$ cat src/rtl/seq_shift_unit.sv
// seq_shift_unit: multi-cycle LSL/LSR/ASR/ROR shifter, one bit per cycle,
// producing [N,Z,C,V] flags when the S bit is set.
//
// Handshake: a request is taken on the rising edge where in_valid and
// in_ready are both 1; in_ready is 1 only while idle. A result is taken on
// the rising edge where out_valid and out_ready are both 1; result and
// flag_out are held stable while out_valid=1 and out_ready=0. in_valid seen
// while busy is ignored, and the unit returns to idle for at least one cycle
// between results (no overlap).
module seq_shift_unit #(
  parameter int WIDTH = 32,
  parameter int AMT_W = 8,
  parameter int CNT_W = 8
) (
  input  logic             clk,
  input  logic             reset,
  input  logic             in_valid,
  output logic             in_ready,
  input  logic [1:0]       op,
  input  logic [WIDTH-1:0] operand,
  input  logic [AMT_W-1:0] amount,
  input  logic             s,
  input  logic [3:0]       flag_in,
  output logic             out_valid,
  input  logic             out_ready,
  output logic [WIDTH-1:0] result,
  output logic [3:0]       flag_out,
  output logic [1:0]       fsm_state
);

  localparam logic [1:0] OP_LSL = 2'b00;
  localparam logic [1:0] OP_LSR = 2'b01;
  localparam logic [1:0] OP_ASR = 2'b10;
  localparam logic [1:0] OP_ROR = 2'b11;

  // Largest useful step counts: one past the width for logical shifts (so
  // the carry also clears), exactly the width for ASR (sign saturates).
  localparam int unsigned W_U     = WIDTH;
  localparam int unsigned LOG_MAX = WIDTH + 1;

  typedef enum logic [1:0] {
    ST_IDLE  = 2'd0,
    ST_SHIFT = 2'd1,
    ST_DONE  = 2'd2
  } state_t;

  state_t state;
  state_t state_next;

  // Latched request and working registers.
  logic [WIDTH-1:0] work;
  logic             carry;
  logic [1:0]       op_q;
  logic             s_q;
  logic [3:0]       flags_q;
  logic [CNT_W-1:0] count;

  // Combinational helpers.
  logic             accept;
  logic             last_step;
  logic [CNT_W-1:0] n_iter;
  int unsigned      amt_u;
  logic [WIDTH-1:0] step_work;
  logic             step_carry;

  // Flag vector seen on the result: computed when s is set, else passthrough.
  function automatic logic [3:0] make_flags(
    input logic [WIDTH-1:0] value,
    input logic             c,
    input logic             upd,
    input logic [3:0]       prev
  );
    logic [3:0] f;
    if (upd) begin
      f = {value[WIDTH-1], (value == '0), c, prev[0]};
    end else begin
      f = prev;
    end
    return f;
  endfunction

  assign accept    = in_valid && (state == ST_IDLE);
  assign last_step = (count == CNT_W'(1));

  assign in_ready  = (state == ST_IDLE);
  assign out_valid = (state == ST_DONE);
  assign fsm_state = state;

  // Iteration count for an incoming request, clamped per shift kind.
  always_comb begin
    amt_u  = 32'(amount);
    n_iter = '0;
    case (op)
      OP_LSL, OP_LSR: begin
        n_iter = (amt_u > LOG_MAX) ? CNT_W'(LOG_MAX) : CNT_W'(amt_u);
      end
      OP_ASR: begin
        n_iter = (amt_u > W_U) ? CNT_W'(W_U) : CNT_W'(amt_u);
      end
      default: begin
        // ROR: a multiple of the width still runs a full turn so the carry
        // ends up holding the original MSB.
        if (amt_u == 32'd0) begin
          n_iter = '0;
        end else begin
          n_iter = CNT_W'(((amt_u - 32'd1) % W_U) + 32'd1);
        end
      end
    endcase
  end

  // Single-bit step of the working register and carry for the latched op.
  always_comb begin
    step_work  = work;
    step_carry = carry;
    case (op_q)
      OP_LSL: begin
        step_work  = {work[WIDTH-2:0], 1'b0};
        step_carry = work[WIDTH-1];
      end
      OP_LSR: begin
        step_work  = {1'b0, work[WIDTH-1:1]};
        step_carry = work[0];
      end
      OP_ASR: begin
        step_work  = {work[WIDTH-1], work[WIDTH-1:1]};
        step_carry = work[0];
      end
      default: begin
        step_work  = {work[0], work[WIDTH-1:1]};
        step_carry = work[0];
      end
    endcase
  end

  // State register.
  always_ff @(posedge clk or posedge reset) begin
    if (reset) begin
      state <= ST_IDLE;
    end else begin
      state <= state_next;
    end
  end

  // Next-state logic.
  always_comb begin
    state_next = state;
    case (state)
      ST_IDLE: begin
        if (accept) begin
          state_next = (n_iter == '0) ? ST_DONE : ST_SHIFT;
        end
      end
      ST_SHIFT: begin
        if (last_step) begin
          state_next = ST_DONE;
        end
      end
      ST_DONE: begin
        if (out_ready) begin
          state_next = ST_IDLE;
        end
      end
      default: begin
        state_next = ST_IDLE;
      end
    endcase
  end

  // Datapath: latch on accept, step while shifting, register the result
  // and flags on the transition into DONE so they hold through backpressure.
  always_ff @(posedge clk or posedge reset) begin
    if (reset) begin
      work     <= '0;
      carry    <= 1'b0;
      op_q     <= 2'b00;
      s_q      <= 1'b0;
      flags_q  <= 4'b0000;
      count    <= '0;
      result   <= '0;
      flag_out <= 4'b0000;
    end else begin
      case (state)
        ST_IDLE: begin
          if (accept) begin
            work    <= operand;
            carry   <= flag_in[1];
            op_q    <= op;
            s_q     <= s;
            flags_q <= flag_in;
            count   <= n_iter;
            if (n_iter == '0) begin
              result   <= operand;
              flag_out <= make_flags(operand, flag_in[1], s, flag_in);
            end
          end
        end
        ST_SHIFT: begin
          work  <= step_work;
          carry <= step_carry;
          count <= count - CNT_W'(1);
          if (last_step) begin
            result   <= step_work;
            flag_out <= make_flags(step_work, step_carry, s_q, flags_q);
          end
        end
        default: begin
          // DONE: hold everything until the consumer takes the result.
        end
      endcase
    end
  end

endmodule

$ cat config.mk
export PLATFORM = asap7
export DESIGN_NAME = seq_shift_unit
export DESIGN_NICKNAME = d
export VERILOG_FILES = /design/src/rtl/seq_shift_unit.sv
export SDC_FILE = /design/constraint.sdc
export NUM_CORES = 1
export LEC_CHECK = 0
export CAP_MARGIN = 20
export CORE_UTILIZATION = 50
export CORNER = BC
export DETAILED_ROUTE_END_ITERATION = 12
export DONT_BUFFER_PORTS = 1
export GPL_TIMING_DRIVEN = 0
export PLACE_DENSITY_LB_ADDON = 0.05
export SYNTH_ARGS = -nofsm -noshare
export SYNTH_HDL_FRONTEND = slang
export SYNTH_SLANG_ARGS = --single-unit
$ cat constraint.sdc
# times in ps, capacitances in fF
create_clock -name clk -period 315 [get_ports clk]
set_input_delay 47.25 -clock clk [delete_from_list [all_inputs] [get_ports clk]]
set_output_delay 47.25 -clock clk [all_outputs]
set_load 3 [all_outputs]
-- Word-level counts from Yosys, hierarchy flattened
Cells that the tools add are included.
W data, S select, Z words.
- bits in registers: 85
- output and inout port bits: 40
- logic and storage cells: 63
- add/sub/neg operators: 3
- magnitude comparators: 2
- eq/ne operators: 11
- muxes and demuxes: 25
- reduce and logical (&&, ||, !) cells: 14
- operators by type and width (operator ; count):
    $mux W32 ; 4
    $pmux W32 S2 ; 2
    $pmux W32 S3 ; 1
    $logic_not A32 Y1 ; 2
    $pmux W8 S2 ; 2
    $mux W8 ; 3
    $mux W4 ; 5
    $gt A8 B6 Y1 const B ; 2
    $logic_not A8 Y1 ; 2
    $eq A8 B1 Y1 const B ; 1
    $mux W2 ; 4
    $pmux W4 S2 ; 1
    $sub A8 B1 Y8 const B ; 1
    $add A5 B1 Y6 const B ; 1
    $eq A2 B1 Y1 const B ; 3
    $eq A2 B2 Y1 const B ; 3
    $logic_not A2 Y1 ; 3
    $mux W6 ; 1
    $ne A2 B1 Y1 const B ; 3
    $pmux W2 S3 ; 1
    $sub A5 B1 Y5 const B ; 1
    $reduce_and A2 Y1 ; 2
    $reduce_and A4 Y1 ; 1
    $reduce_and A3 Y1 ; 1
    other kinds (5) ; 5

-- Longest topological paths before layout
Gate-level depths: netlist of the first run.
- word-level depth: 8
- depth in mapped cells: 8
- depth with buffers taken out: 6

-- Least setup slack after synthesis of the first run
OpenSTA, ideal clock, no wires.
- path type: reg2reg
- start point: register state[0] (netlist: fsm_state[0])
- end point: register result[10]
- library setup time: 14.6 ps
- arrival time: 189.4 ps
- data required time: 300.4 ps
- path slack: 110.9 ps
- cell stages (with the launch flop): 9
- cell sequence: DFFASRHQNx1 > INVx2 > NAND2x1 > AO21x1 > BUFx2 > NAND2x2 > BUFx6f > BUFx6f > OA21x2
- word-level cells in the longest chain between the ends: 4
- elaborated cells on any way between the ends: 9
- RTL lines (what ; line ; source):
    start: declaration ; 47 ; state_t state;
    start signal: assignment ; 141 ; state <= state_next;
    $logic_not A2 Y1 ; 82, 183 ;
    $logic_and A1 B1 Y1 ; 82 ; assign accept = in_valid && (state == ST_IDLE);
    $ne A2 B1 Y1 (no line) ; n/a ;
    $reduce_and A4 Y1 (no line) ; n/a ;
    end signal: assignment ; 193 ; result <= operand;
    end signal: assignment ; 203 ; result <= step_work;
    end: declaration ; 26 ; output logic [WIDTH-1:0] result,
Several ways; a longest one is shown, not always the timed one.
A chain may end at the register's enable or synchronous reset.

-- Worst setup path after layout of the first run
Ends and elaborated chain as after synthesis.

==> impl_metrics.yaml, run 1 <==
grt:
  grtUsageTotal_pct: 10.8
  grt_max_degree: 42
  grt_pass1_vias: 5061
  grt_pass1_wl_mm: 2.69
  grt_overflow_total: 0
sta:
  slew_headroom_pct: 75.3
  finalSetupViolations: 0
  hold_viol: 0
  period_minus_slack_ps: 242
  worst_slack_ps: 72.8
  fmax_ghz: 4.13
  rsz0062_at_grt: "false"
  fin_crit_sh_pct: 76.9
  slew_viol_final: 0
  worst_pin_slew_ps: 79.0
  skew_ps: 3.89
  tns_ps: 0
power_and_ir_drop:
  p_leak_nw: 52.8
  seq_power_share_pct: 44.6
  switchingPower_uw: 156
  powerDensity_nw_per_um2: 6110
  internal_power_uw: 351
  sw_frac_of_total_pct: 30.8
  comb_power_share_pct: 6.0
  clockPowerShare_pct: 49.4
  finalPower_uw: 508
  peakVddDrop_v: 0.00185
synth:
  synth_comb_area_leader: "compound AO/OA/AOI/OAI gates"
  synth_fa_ha_area_share_pct: 0
  yosysSeqAreaShare_pct: 43.5
  syn_area_per_cell_um2: 0.131
  synth.largest_area_cell: "DFFASRHQNx1"
  ys.flop_type: "DFFASRHQNx1"
  netlist.area_leader.share_pct: 43.5
  synth_compound_area_share_pct: 29.3
  syn_inst: 566
  synth_area_leaders: "DFFASRHQNx1, OA21x2, AO21x1"
  ys_seq_elements: 85
  postSynth.asyncResetShare_pct: 100
  syn_area_um2: 74.0
  synth.distinct_cells: 30
  synthXorXnorAreaFrac_pct: 0.650
  ys.warnings.count: 1
  synthSimpleGateAreaFrac_pct: 17.4
critical_path:
  required_ps: 351
  arrival_ps: 279
  r2r_cells: 7
  cp_num_cells: 7
  crit_fanout: 10
  slowest_delay_ps: 55
  crit_type: "reg2reg"
  end_kind: "flop"
  crit_chain: "INVx2 -> OAI21x1 -> AOI21x1 -> NAND2x2 -> BUFx6f -> BUFx6f -> OA21x2"
  critPathTopFamily: "compound AO/OA/AOI/OAI gates"
  worst_path_most_repeated_cell: "BUFx6f"
  crit_buf_inv: 3
  critPathLaunchType: "flop"
  slowest_stage: "DFFASRHQNx1"
place:
  routabilityCongestion: 0.583
  placed_cells: 740
  dp_slack_ps: 81.0
  hpwl_mm: 1.33
  io_buffers: 0
clock_tree:
  ctsResizeCount: 0
  holdBufCountCts: 7
  cts_buffers: 9
  cts_sinks: 85
  clk_pin_slew_worst_paths_ps: 19
  cts_setup_buffers: 0
  clockBufferDepth: 2
  h-tree-depth: 3
  cts_tree: "done"
  clock-root-buffer: "BUFx4"
  clk-insertion-delay-late_ps: 50
drt:
  routed_wl_mm: 1.75
  vias: 5534
  route.detailed.drc: 0
  ant_nets: 0
  dr.pass1.iters: 4
  viasPerCell: 7.27
  wl_per_cell_um: 2.29
  drt-initial-drc-count: 133
outcome:
  status: "finished clean"
layout:
  drive_above_1_share_pct: 30.0
  antenna_cells: 0
  fin_nets: 721
  fin_cells: 761
  area_delta_synth_final_pct: 12.2
  final.fill_count: 818
job:
  cap_violations: 0
worst_hold_path:
  hold_class: "in2reg"
  whs_path_depth: 3
floorplanning:
  num_rows: 44
  dieArea_um2: 201
  core_area_um2: 144
  start_util_pct: 51.5
  io-pin-count: 91
  die_w_um: 14.2
  dieHeight_um: 14.2
## worst register-to-register path, stage by stage, from the launching register on
cell and delay [ps]:
DFFASRHQNx1 55, INVx2 21, OAI21x1 34, AOI21x1 38, NAND2x2 22, BUFx6f 19, BUFx6f 19, OA21x2 22
## power groups by stage
stage	clock network (mW)	registers, mW	logic, mW
global placement	0	0.234	0.0241
global route	0.264	0.226	0.0322
finish	0.251	0.226	0.0303
CTS	0.253	0.227	0.0300
floorplan	0	0.234	0.0221
detailed placement	0	0.234	0.0279
## worst paths after layout
| check | start | end | slack (ps) |
|---|---|---|---|
| max | fsm_state[0]$_DFFE_PP0P_ | result[10]$_DFFE_PP0P_ | 73 |
| min | flag_in[0] | flag_out[0]$_DFFE_PP0P_ | 10 |
| min in group asynchronous | reset | result[30]$_DFFE_PP0P_ | 12 |
| max in group asynchronous | reset | work[10]$_DFFE_PP0P_ | 242 |
| min reg2reg | flags_q[0]$_DFFE_PP0P_ | flags_q[0]$_DFFE_PP0P_ | 51 |
| max reg2reg | fsm_state[0]$_DFFE_PP0P_ | result[10]$_DFFE_PP0P_ | 73 |
## layer usage
| metal | GRT usage [%] | up-vias | routed length [µm] |
|---|---|---|---|
| M5 | 4.29 | 0 | 100 |
| M7 | 0 | - | 0 |
| M6 | 0 | 0 | 0 |
| M2 | 25.1 | 3045 | 645 |
| M3 | 20.6 | 383 | 788 |
| M1 | - | 2039 | - |
| M4 | 3.40 | 67 | 212 |
## Yosys cell counts (all sizes together) (6+ instances only)
cell,number
AOI21,6
AND4,12
BUF,37
OR4,9
DFFASRHQN,85
OA211,34
AND3,15
AND2,13
OA21,82
OR3,6
INV,84
OR2,6
NAND2,74
AO21,79
## registers in the layout, indices dropped and copies added, names as in the netlist
name and cells:
result 32, work 32, count 8, flag_out 4
flags_q 4, fsm_state 2, op_q 2, s_q 1
## final cells by class
cell class | count | area, µm² | area share [%]
Buffer | 37 | 2.97 | 3.58
Timing Repair Buffer | 9 | 1.15 | 1.39
Tap cell | 88 | 2.57 | 3.09
Tie cell | 85 | 3.72 | 4.48
Inverter | 84 | 3.70 | 4.46
Clock inverter | 1 | 0.0729 | 0.0878
Clock buffer | 13 | 1.52 | 1.83
Multi-Input combinational cell | 359 | 35.1 | 42.3
Sequential cell | 85 | 32.2 | 38.8
## through the flow
stage	instance area [µm²]	util (%)	hold WS (ps)
6_report	83.0	57.8	9.92
5_1_grt	83.0	57.8	7.67
4_1_cts	83.0	57.8	8.44
3_5_place_dp	80.9	56.3	49.8
3_3_place_gp	80.3	55.9	49.4
2_1_floorplan	77.7	-	48.4
## cell usage in the layout (no fill, tap or decap), types with 2 or more instances in the layout
cell type and instances:
AND4x1 12, AND5x1 2, DFFASRHQNx1 85, AND2x2 13, BUFx6f 3, NOR2x1 3, AND3x1 15, AO221x1 3
BUFx8 3, BUFx4 9, INVx2 2, OR2x2 6, AO21x1 79, OR5x1 2, OR3x1 6, OA211x2 34
AO32x1 2, NAND2x1 73, BUFx16f 2, XNOR2x2 3, INVx1 82, OAI21x1 4, OA21x2 82, AOI21x1 6
TIEHIx1 85, OR4x1 9, BUFx2 38, BUFx3 4
## logic make-up (layout without fill, tap and decap cells)
group	after synthesis	count (layout)
AO/OA/AOI/OAI	214	214
buffers and inverters	121	144
other	1	85
flip-flops	85	85
XOR/XNOR	3	3
AND/OR/NAND/NOR	142	142
Note: power is estimated with default switching activity, not from simulation.
==> run 2: changes to the inputs <==
Settings changed: ABC_AREA from default to 1.
Clock period 315 ps to 220 ps, I/O delays scaled along.
==> run 2 against run 1 <==
Against the previous run:
- final area is 11% higher
- non-clock buffer count is 41 higher
- first-iteration DRC count is 20% lower
- wire length is 5.4% higher
- via count is 5.0% higher
- critical path depth is 3 higher
==> impl_metrics.yaml, run 2 <==
synth:
  ys.flop_type: "DFFASRHQNx1"
  synth.largest_area_cell: "DFFASRHQNx1"
  synthTopCellsByCount: "NOR2x1, AO21x1, DFFASRHQNx1, INVx1, NAND2x1"
  synth.distinct_cells: 31
  syn_inst: 628
  syn_area_um2: 79.8
  synth_area_leaders: "DFFASRHQNx1, NOR2x1, AO21x1"
  postSynth.asyncResetShare_pct: 100
  yosysSeqAreaShare_pct: 40.4
  syn_area_per_cell_um2: 0.127
  ys_seq_elements: 85
  ys.warnings.count: 1
  synth_most_common_cell: "NOR2x1"
  netlist.area_leader.share_pct: 40.4
sta:
  period_minus_slack_ps: 214
  fin_crit_sh_pct: 97.1
  hold_viol: 0
  tns_ps: 0
  rsz0062_at_grt: "false"
  slew_headroom_pct: 78.9
  finalSetupViolations: 0
  skew_ps: 2.87
  slew_viol_final: 0
  hold_slack_ps: 2.32
  worst_slack_ps: 6.40
  worst_pin_slew_ps: 67.5
  fmax_ghz: 4.68
place:
  hpwl_mm: 1.37
  placed_cell_area_um2: 86.8
  routabilityCongestion: 0.562
  dp_slack_ps: -5.21
  placed_cells: 806
  io_buffers: 0
drt:
  route.detailed.drc: 0
  vias: 5808
  drt-initial-drc-count: 107
  ant_nets: 0
  routed_wl_mm: 1.84
  dr.pass1.iters: 4
  wl_per_cell_um: 2.11
  viasPerCell: 6.66
critical_path:
  crit_type: "reg2reg"
  regToRegStartpoint: "fsm_state[0]$_DFFE_PP0P_"
  required_ps: 257
  timing.rr.end: "result[9]$_DFFE_PP0P_"
  crit_fanout: 10
  r2r_cells: 10
  r2r_slack_ps: 6
  end_kind: "flop"
  critPathLaunchType: "flop"
  arrival_ps: 250
layout:
  drive_above_1_share_pct: 20.4
  largestRegisters: "result x32, work x32, count x8"
  final.fill_count: 906
  final_common_cell: "NOR2x1"
  fin_nets: 826
  stdcell_area_um2: 92.5
  fin_util_pct: 59.2
  layout_common_cells: "NOR2x1, AO21x1, DFFASRHQNx1, TIEHIx1, INVx1"
  antenna_cells: 0
  fin_cells: 872
  area_delta_synth_final_pct: 15.9
power_and_ir_drop:
  finalPower_mw: 4.52
  p_leak_nw: 43.7
  comb_power_share_pct: 64.7
  seq_power_share_pct: 27.0
  sw_frac_of_total_pct: 47.4
  peakVddDrop_v: 0.00965
  powerDensity_nw_per_um2: 48800
  internal_power_mw: 2.38
  switchingPower_mw: 2.14
  clockPowerShare_pct: 8.3
floorplanning:
  die_w_um: 14.6
  dieArea_um2: 214
  io-pin-count: 91
  core_area_um2: 156
  start_util_pct: 51.0
  dieHeight_um: 14.6
  num_rows: 46
job:
  cap_violations: 0
outcome:
  status: "finished clean"
clock_tree:
  clk-insertion-delay-late_ps: 49
  cts_buffers: 9
  h-tree-depth: 3
  cts_tree: "done"
  clockBufferDepth: 2
  clk_pin_slew_worst_paths_ps: 20
  cts_sinks: 85
  clock-root-buffer: "BUFx4"
worst_hold_path:
  min_from: "out_ready"
  hold_class: "in2reg"
  whs_path_depth: 4
  hold_end: "fsm_state[1]$_DFFE_PP0P_"
grt:
  use_m2_pct: 23.9
  use_m4_pct: 3.57
  grt_pass1_vias: 5529
  grtUsageTotal_pct: 10.6
  grt_max_degree: 41
  grt-busiest-layer: "M2"
  use_m3_pct: 21.4
  grt_overflow_total: 0
  grt_pass1_wl_mm: 2.84
==> run 2: cell types whose count changed after synthesis, moves of 11 or more <==
| cell | change |
|---|---|
| OAI21x1 | +25 |
| AO21x2 | +19 |
| NAND3x1 | +11 |
| AO21x1 | +26 |
| NOR2x1 | +131 |
| OA211x2 | -34 |
| AND3x1 | -11 |
| OA21x2 | -73 |
| NAND2x1 | -13 |
==> run 2: power groups by stage <==
stage          sequential, mW  combinational [mW]  clock [mW]
2_1_floorplan            1.23                2.49           0
3_3_place_gp             1.25                2.73           0
3_5_place_dp             1.25                2.75           0
4_1_cts                  1.22                2.85       0.378
5_1_grt                  1.23                3.05       0.396
6_report                 1.22                2.92       0.374
==> run 2: cell families after synthesis <==
| family | synth area share (%) |
|---|---|
| other cells | 0.0548 |
| simple gates | 28.5 |
| flops | 40.4 |
| xor+xnor | 0.201 |
| compound gates | 21.7 |
| buf+inv | 9.14 |
==> run 2: worst max path at each step <==
stage,start,end,slack (ps),cells after the start
5_1_grt,fsm_state[0]$_DFFE_PP0P_,result[9]$_DFFE_PP0P_,0.6,10
3_3_place_gp,reset,result[24]$_DFFE_PP0P_,-14,1
2_1_floorplan,count[5]$_DFFE_PP0P_,result[0]$_DFFE_PP0P_,14,10
3_5_place_dp,fsm_state[1]$_DFFE_PP0P_,result[9]$_DFFE_PP0P_,-5,9
4_1_cts,fsm_state[0]$_DFFE_PP0P_,result[9]$_DFFE_PP0P_,0.6,10
6_report,fsm_state[0]$_DFFE_PP0P_,result[9]$_DFFE_PP0P_,6,10
==> run 2: cell type report <==
type	instances	area, µm²	area share, %
Inverter	84	3.82	4.13
Clock buffer	10	1.15	1.25
Tie cell	85	3.72	4.02
Multi-Input combinational cell	423	40.2	43.5
Clock inverter	6	0.539	0.583
Sequential cell	85	32.2	34.8
Tap cell	92	2.68	2.90
Buffer	35	3.53	3.82
Timing Repair Buffer	52	4.59	4.97
==> run 2: repair_timing <==
action                     CTS  global route
gates cloned                 0             1
setup buffers                5            10
gates resized for setup      0             2
hold endpoints to repair    50             1
hold buffers                33             1
setup endpoints to repair   28            24
pin swaps                    0             1
==> run 2: critical path, stage by stage, from the launching register on <==
cell         delay, ps
DFFASRHQNx1         45
BUFx6f              18
INVx4                9
OA21x2              18
BUFx6f              15
NAND2x2             12
NOR2x2              16
INVx4               14
BUFx12f             16
BUFx12f             15
AO21x2              15
==> run 2: routing by layer <==
layer | wire length [µm] | vias to the layer above | part of all wire, %
M5 | 66 | 0 | 3.6
M6 | 0 | 0 | 0
M4 | 205 | 56 | 11
M1 | - | 2198 | -
M2 | 672 | 3184 | 37
M7 | 0 | - | 0
M3 | 896 | 370 | 49
==> run 3: changes to the inputs <==
Settings changed: ABC_AREA 1 to default, RECOVER_POWER from default to 50.
==> run 3 against run 2 <==
Against the previous run:
- global-route usage rose by 0.32 points
- core utilization increased by 0.092 points
- worst hold slack worse by 0.74 ps
- first-iteration DRC count grew 20%
- die area is 6.2% lower
- worst setup slack worse by 0.35 ps
- via count down 2.3%
- final area shrank 7.9%
- final cell count decreased by 8.9%
- register-to-register slack about the same
- wire length fell by 3.2%
==> impl_metrics.yaml, run 3 (synthesis results as in run 1) <==
outcome:
  status: "finished clean"
job:
  cap_violations: 0
layout:
  antenna_cells: 0
  fin_nets: 754
  seqCellArea_um2: 32.2
  drive_above_1_share_pct: 33.3
  area_delta_synth_final_pct: 15.0
  layout_common_cells: "DFFASRHQNx1, TIEHIx1, INVx1"
  multi_input_area_um2: 35.2
  final.fill_count: 819
  largestRegisters: "result x32, work x32, count x8"
  fin_cells: 794
critical_path:
  crit_type: "reg2reg"
  r2r_slack_ps: 6
  timing.rr.end: "result[10]$_DFFE_PP0P_"
  regToRegStartpoint: "fsm_state[0]$_DFFE_PP0P_"
  crit_buf_inv: 5
  worst_path_most_repeated_cell: "BUFx6f"
  required_ps: 256
  crit_chain: "BUFx3 -> BUFx3 -> AND2x2 -> AOI21x1 -> BUFx6f -> NAND2x2 -> BUFx6f -> BUFx6f -> OA21x2"
  arrival_ps: 250
  slowest_stage: "DFFASRHQNx1"
  critPathLaunchType: "flop"
  critPathTopFamily: "buffers and inverters"
  r2r_cells: 9
  end_kind: "flop"
  crit_fanout: 10
  slowest_delay_ps: 51
clock_tree:
  clk-insertion-delay-late_ps: 50
  clockBufferDepth: 2
  cts_sinks: 85
  clk_pin_slew_worst_paths_ps: 18
  clock-root-buffer: "BUFx4"
  cts_tree: "done"
  h-tree-depth: 3
  cts_buffers: 9
power_and_ir_drop:
  comb_power_share_pct: 6.6
  peakVddDrop_v: 0.00263
  seq_power_share_pct: 44.3
  p_leak_nw: 54.8
  switchingPower_uw: 226
  sw_frac_of_total_pct: 30.9
  internal_power_uw: 505
  clockPowerShare_pct: 49.1
  powerDensity_nw_per_um2: 8590
drt:
  ant_nets: 0
  wl_per_cell_um: 2.24
  route.detailed.drc: 0
  vias: 5677
  viasPerCell: 7.15
  dr.pass1.iters: 4
  routed_wl_mm: 1.78
  drt-initial-drc-count: 128
floorplanning:
  core_area_um2: 144
  io-pin-count: 91
  dieArea_um2: 201
  die_w_um: 14.2
  dieHeight_um: 14.2
  num_rows: 44
  start_util_pct: 51.5
sta:
  skew_ps: 3.75
  worst_pin_slew_ps: 148
  slew_headroom_pct: 53.9
  fin_crit_sh_pct: 97.3
  fmax_ghz: 4.67
  finalSetupViolations: 0
  hold_viol: 0
  hold_slack_ps: 1.58
  slew_viol_final: 0
  period_minus_slack_ps: 214
  tns_ps: 0
worst_hold_path:
  min_from: "operand[20]"
  whs_path_depth: 2
  hold_class: "in2reg"
  hold_end: "result[20]$_DFFE_PP0P_"
place:
  hpwl_mm: 1.33
  io_buffers: 0
  placed_cells: 740
  routabilityCongestion: 0.583
grt:
  grt_pass1_wl_mm: 2.71
  grtUsageTotal_pct: 10.9
  grt_max_degree: 42
  grt_pass1_vias: 5143
  grt_overflow_total: 0
==> run 3: cell count changes in the layout (fill, tap and decap cells not counted), moves of 10 or more <==
| cell | change |
|---|---|
| NAND2x1 | +12 |
| OAI21x1 | -25 |
| BUFx3 | -10 |
| NOR2x1 | -131 |
| NAND3x1 | -11 |
| AO21x1 | -26 |
| OA21x2 | +73 |
| AO21x2 | -19 |
| OA211x2 | +34 |
| AND3x1 | +11 |
| BUFx2 | +11 |
==> run 3: power groups by stage <==
stage               Clock, mW  Sequential, mW  Combinational [mW]
finish                  0.359           0.324              0.0483
global route            0.379           0.324              0.0513
CTS                     0.362           0.325              0.0452
detailed placement          0           0.335              0.0399
global placement            0           0.335              0.0345
floorplan                   0           0.335              0.0316
==> run 3: through the flow <==
step	cell area (µm²)	setup slack (ps)	power, mW	utilization, %
after floorplan	77.7	15.9	0.366	-
after CTS	84.2	1.13	0.732	58.6
after detailed placement	80.9	-14.0	0.374	56.3
after global routing	85.2	-0.483	0.754	59.3
final	85.2	6.04	0.731	59.3
after global placement	80.3	-16.2	0.369	55.9
==> run 3: what timing repair did <==
action,in CTS,in global routing
setup buffers,3,3
resized for setup,1,3
hold buffers,18,16
endpoints found under the setup margin,34,23
pin swaps,0,1
endpoints found under the hold margin,30,23
==> run 3: final cells by class <==
class	count	area share [%]
Clock buffer	13	1.78
Sequential cell	85	37.8
Inverter	84	4.35
Clock inverter	1	0.0856
Timing Repair Buffer	42	3.77
Tie cell	85	4.37
Multi-Input combinational cell	359	41.3
Tap cell	88	3.01
Buffer	37	3.53
==> run 3: metal layers <==
layer	vias up	routed length (µm)	GRT usage [%]
M1	2105	-	-
M2	3108	651	25.2
M3	398	823	21.0
M4	66	217	3.38
M5	0	90	4.14
M6	0	0	0
M7	-	0	0
==> run 3: worst reg2reg max path: cells and delay by family, from the launching register on <==
kind            cells  stage delay [ps]
buf+inv             5               84
compound gates      2               33
flops               1               51
simple gates        2               35
==> run 3: worst max-delay path by stage <==
stage / from / to / depth (start not counted)
floorplan: fsm_state[0]$_DFFE_PP0P_ / result[10]$_DFFE_PP0P_ / 8
global placement: fsm_state[0]$_DFFE_PP0P_ / result[6]$_DFFE_PP0P_ / 7
detailed placement: fsm_state[0]$_DFFE_PP0P_ / result[11]$_DFFE_PP0P_ / 7
CTS: fsm_state[0]$_DFFE_PP0P_ / result[6]$_DFFE_PP0P_ / 8
global route: fsm_state[0]$_DFFE_PP0P_ / result[11]$_DFFE_PP0P_ / 8
finish: fsm_state[0]$_DFFE_PP0P_ / result[10]$_DFFE_PP0P_ / 9
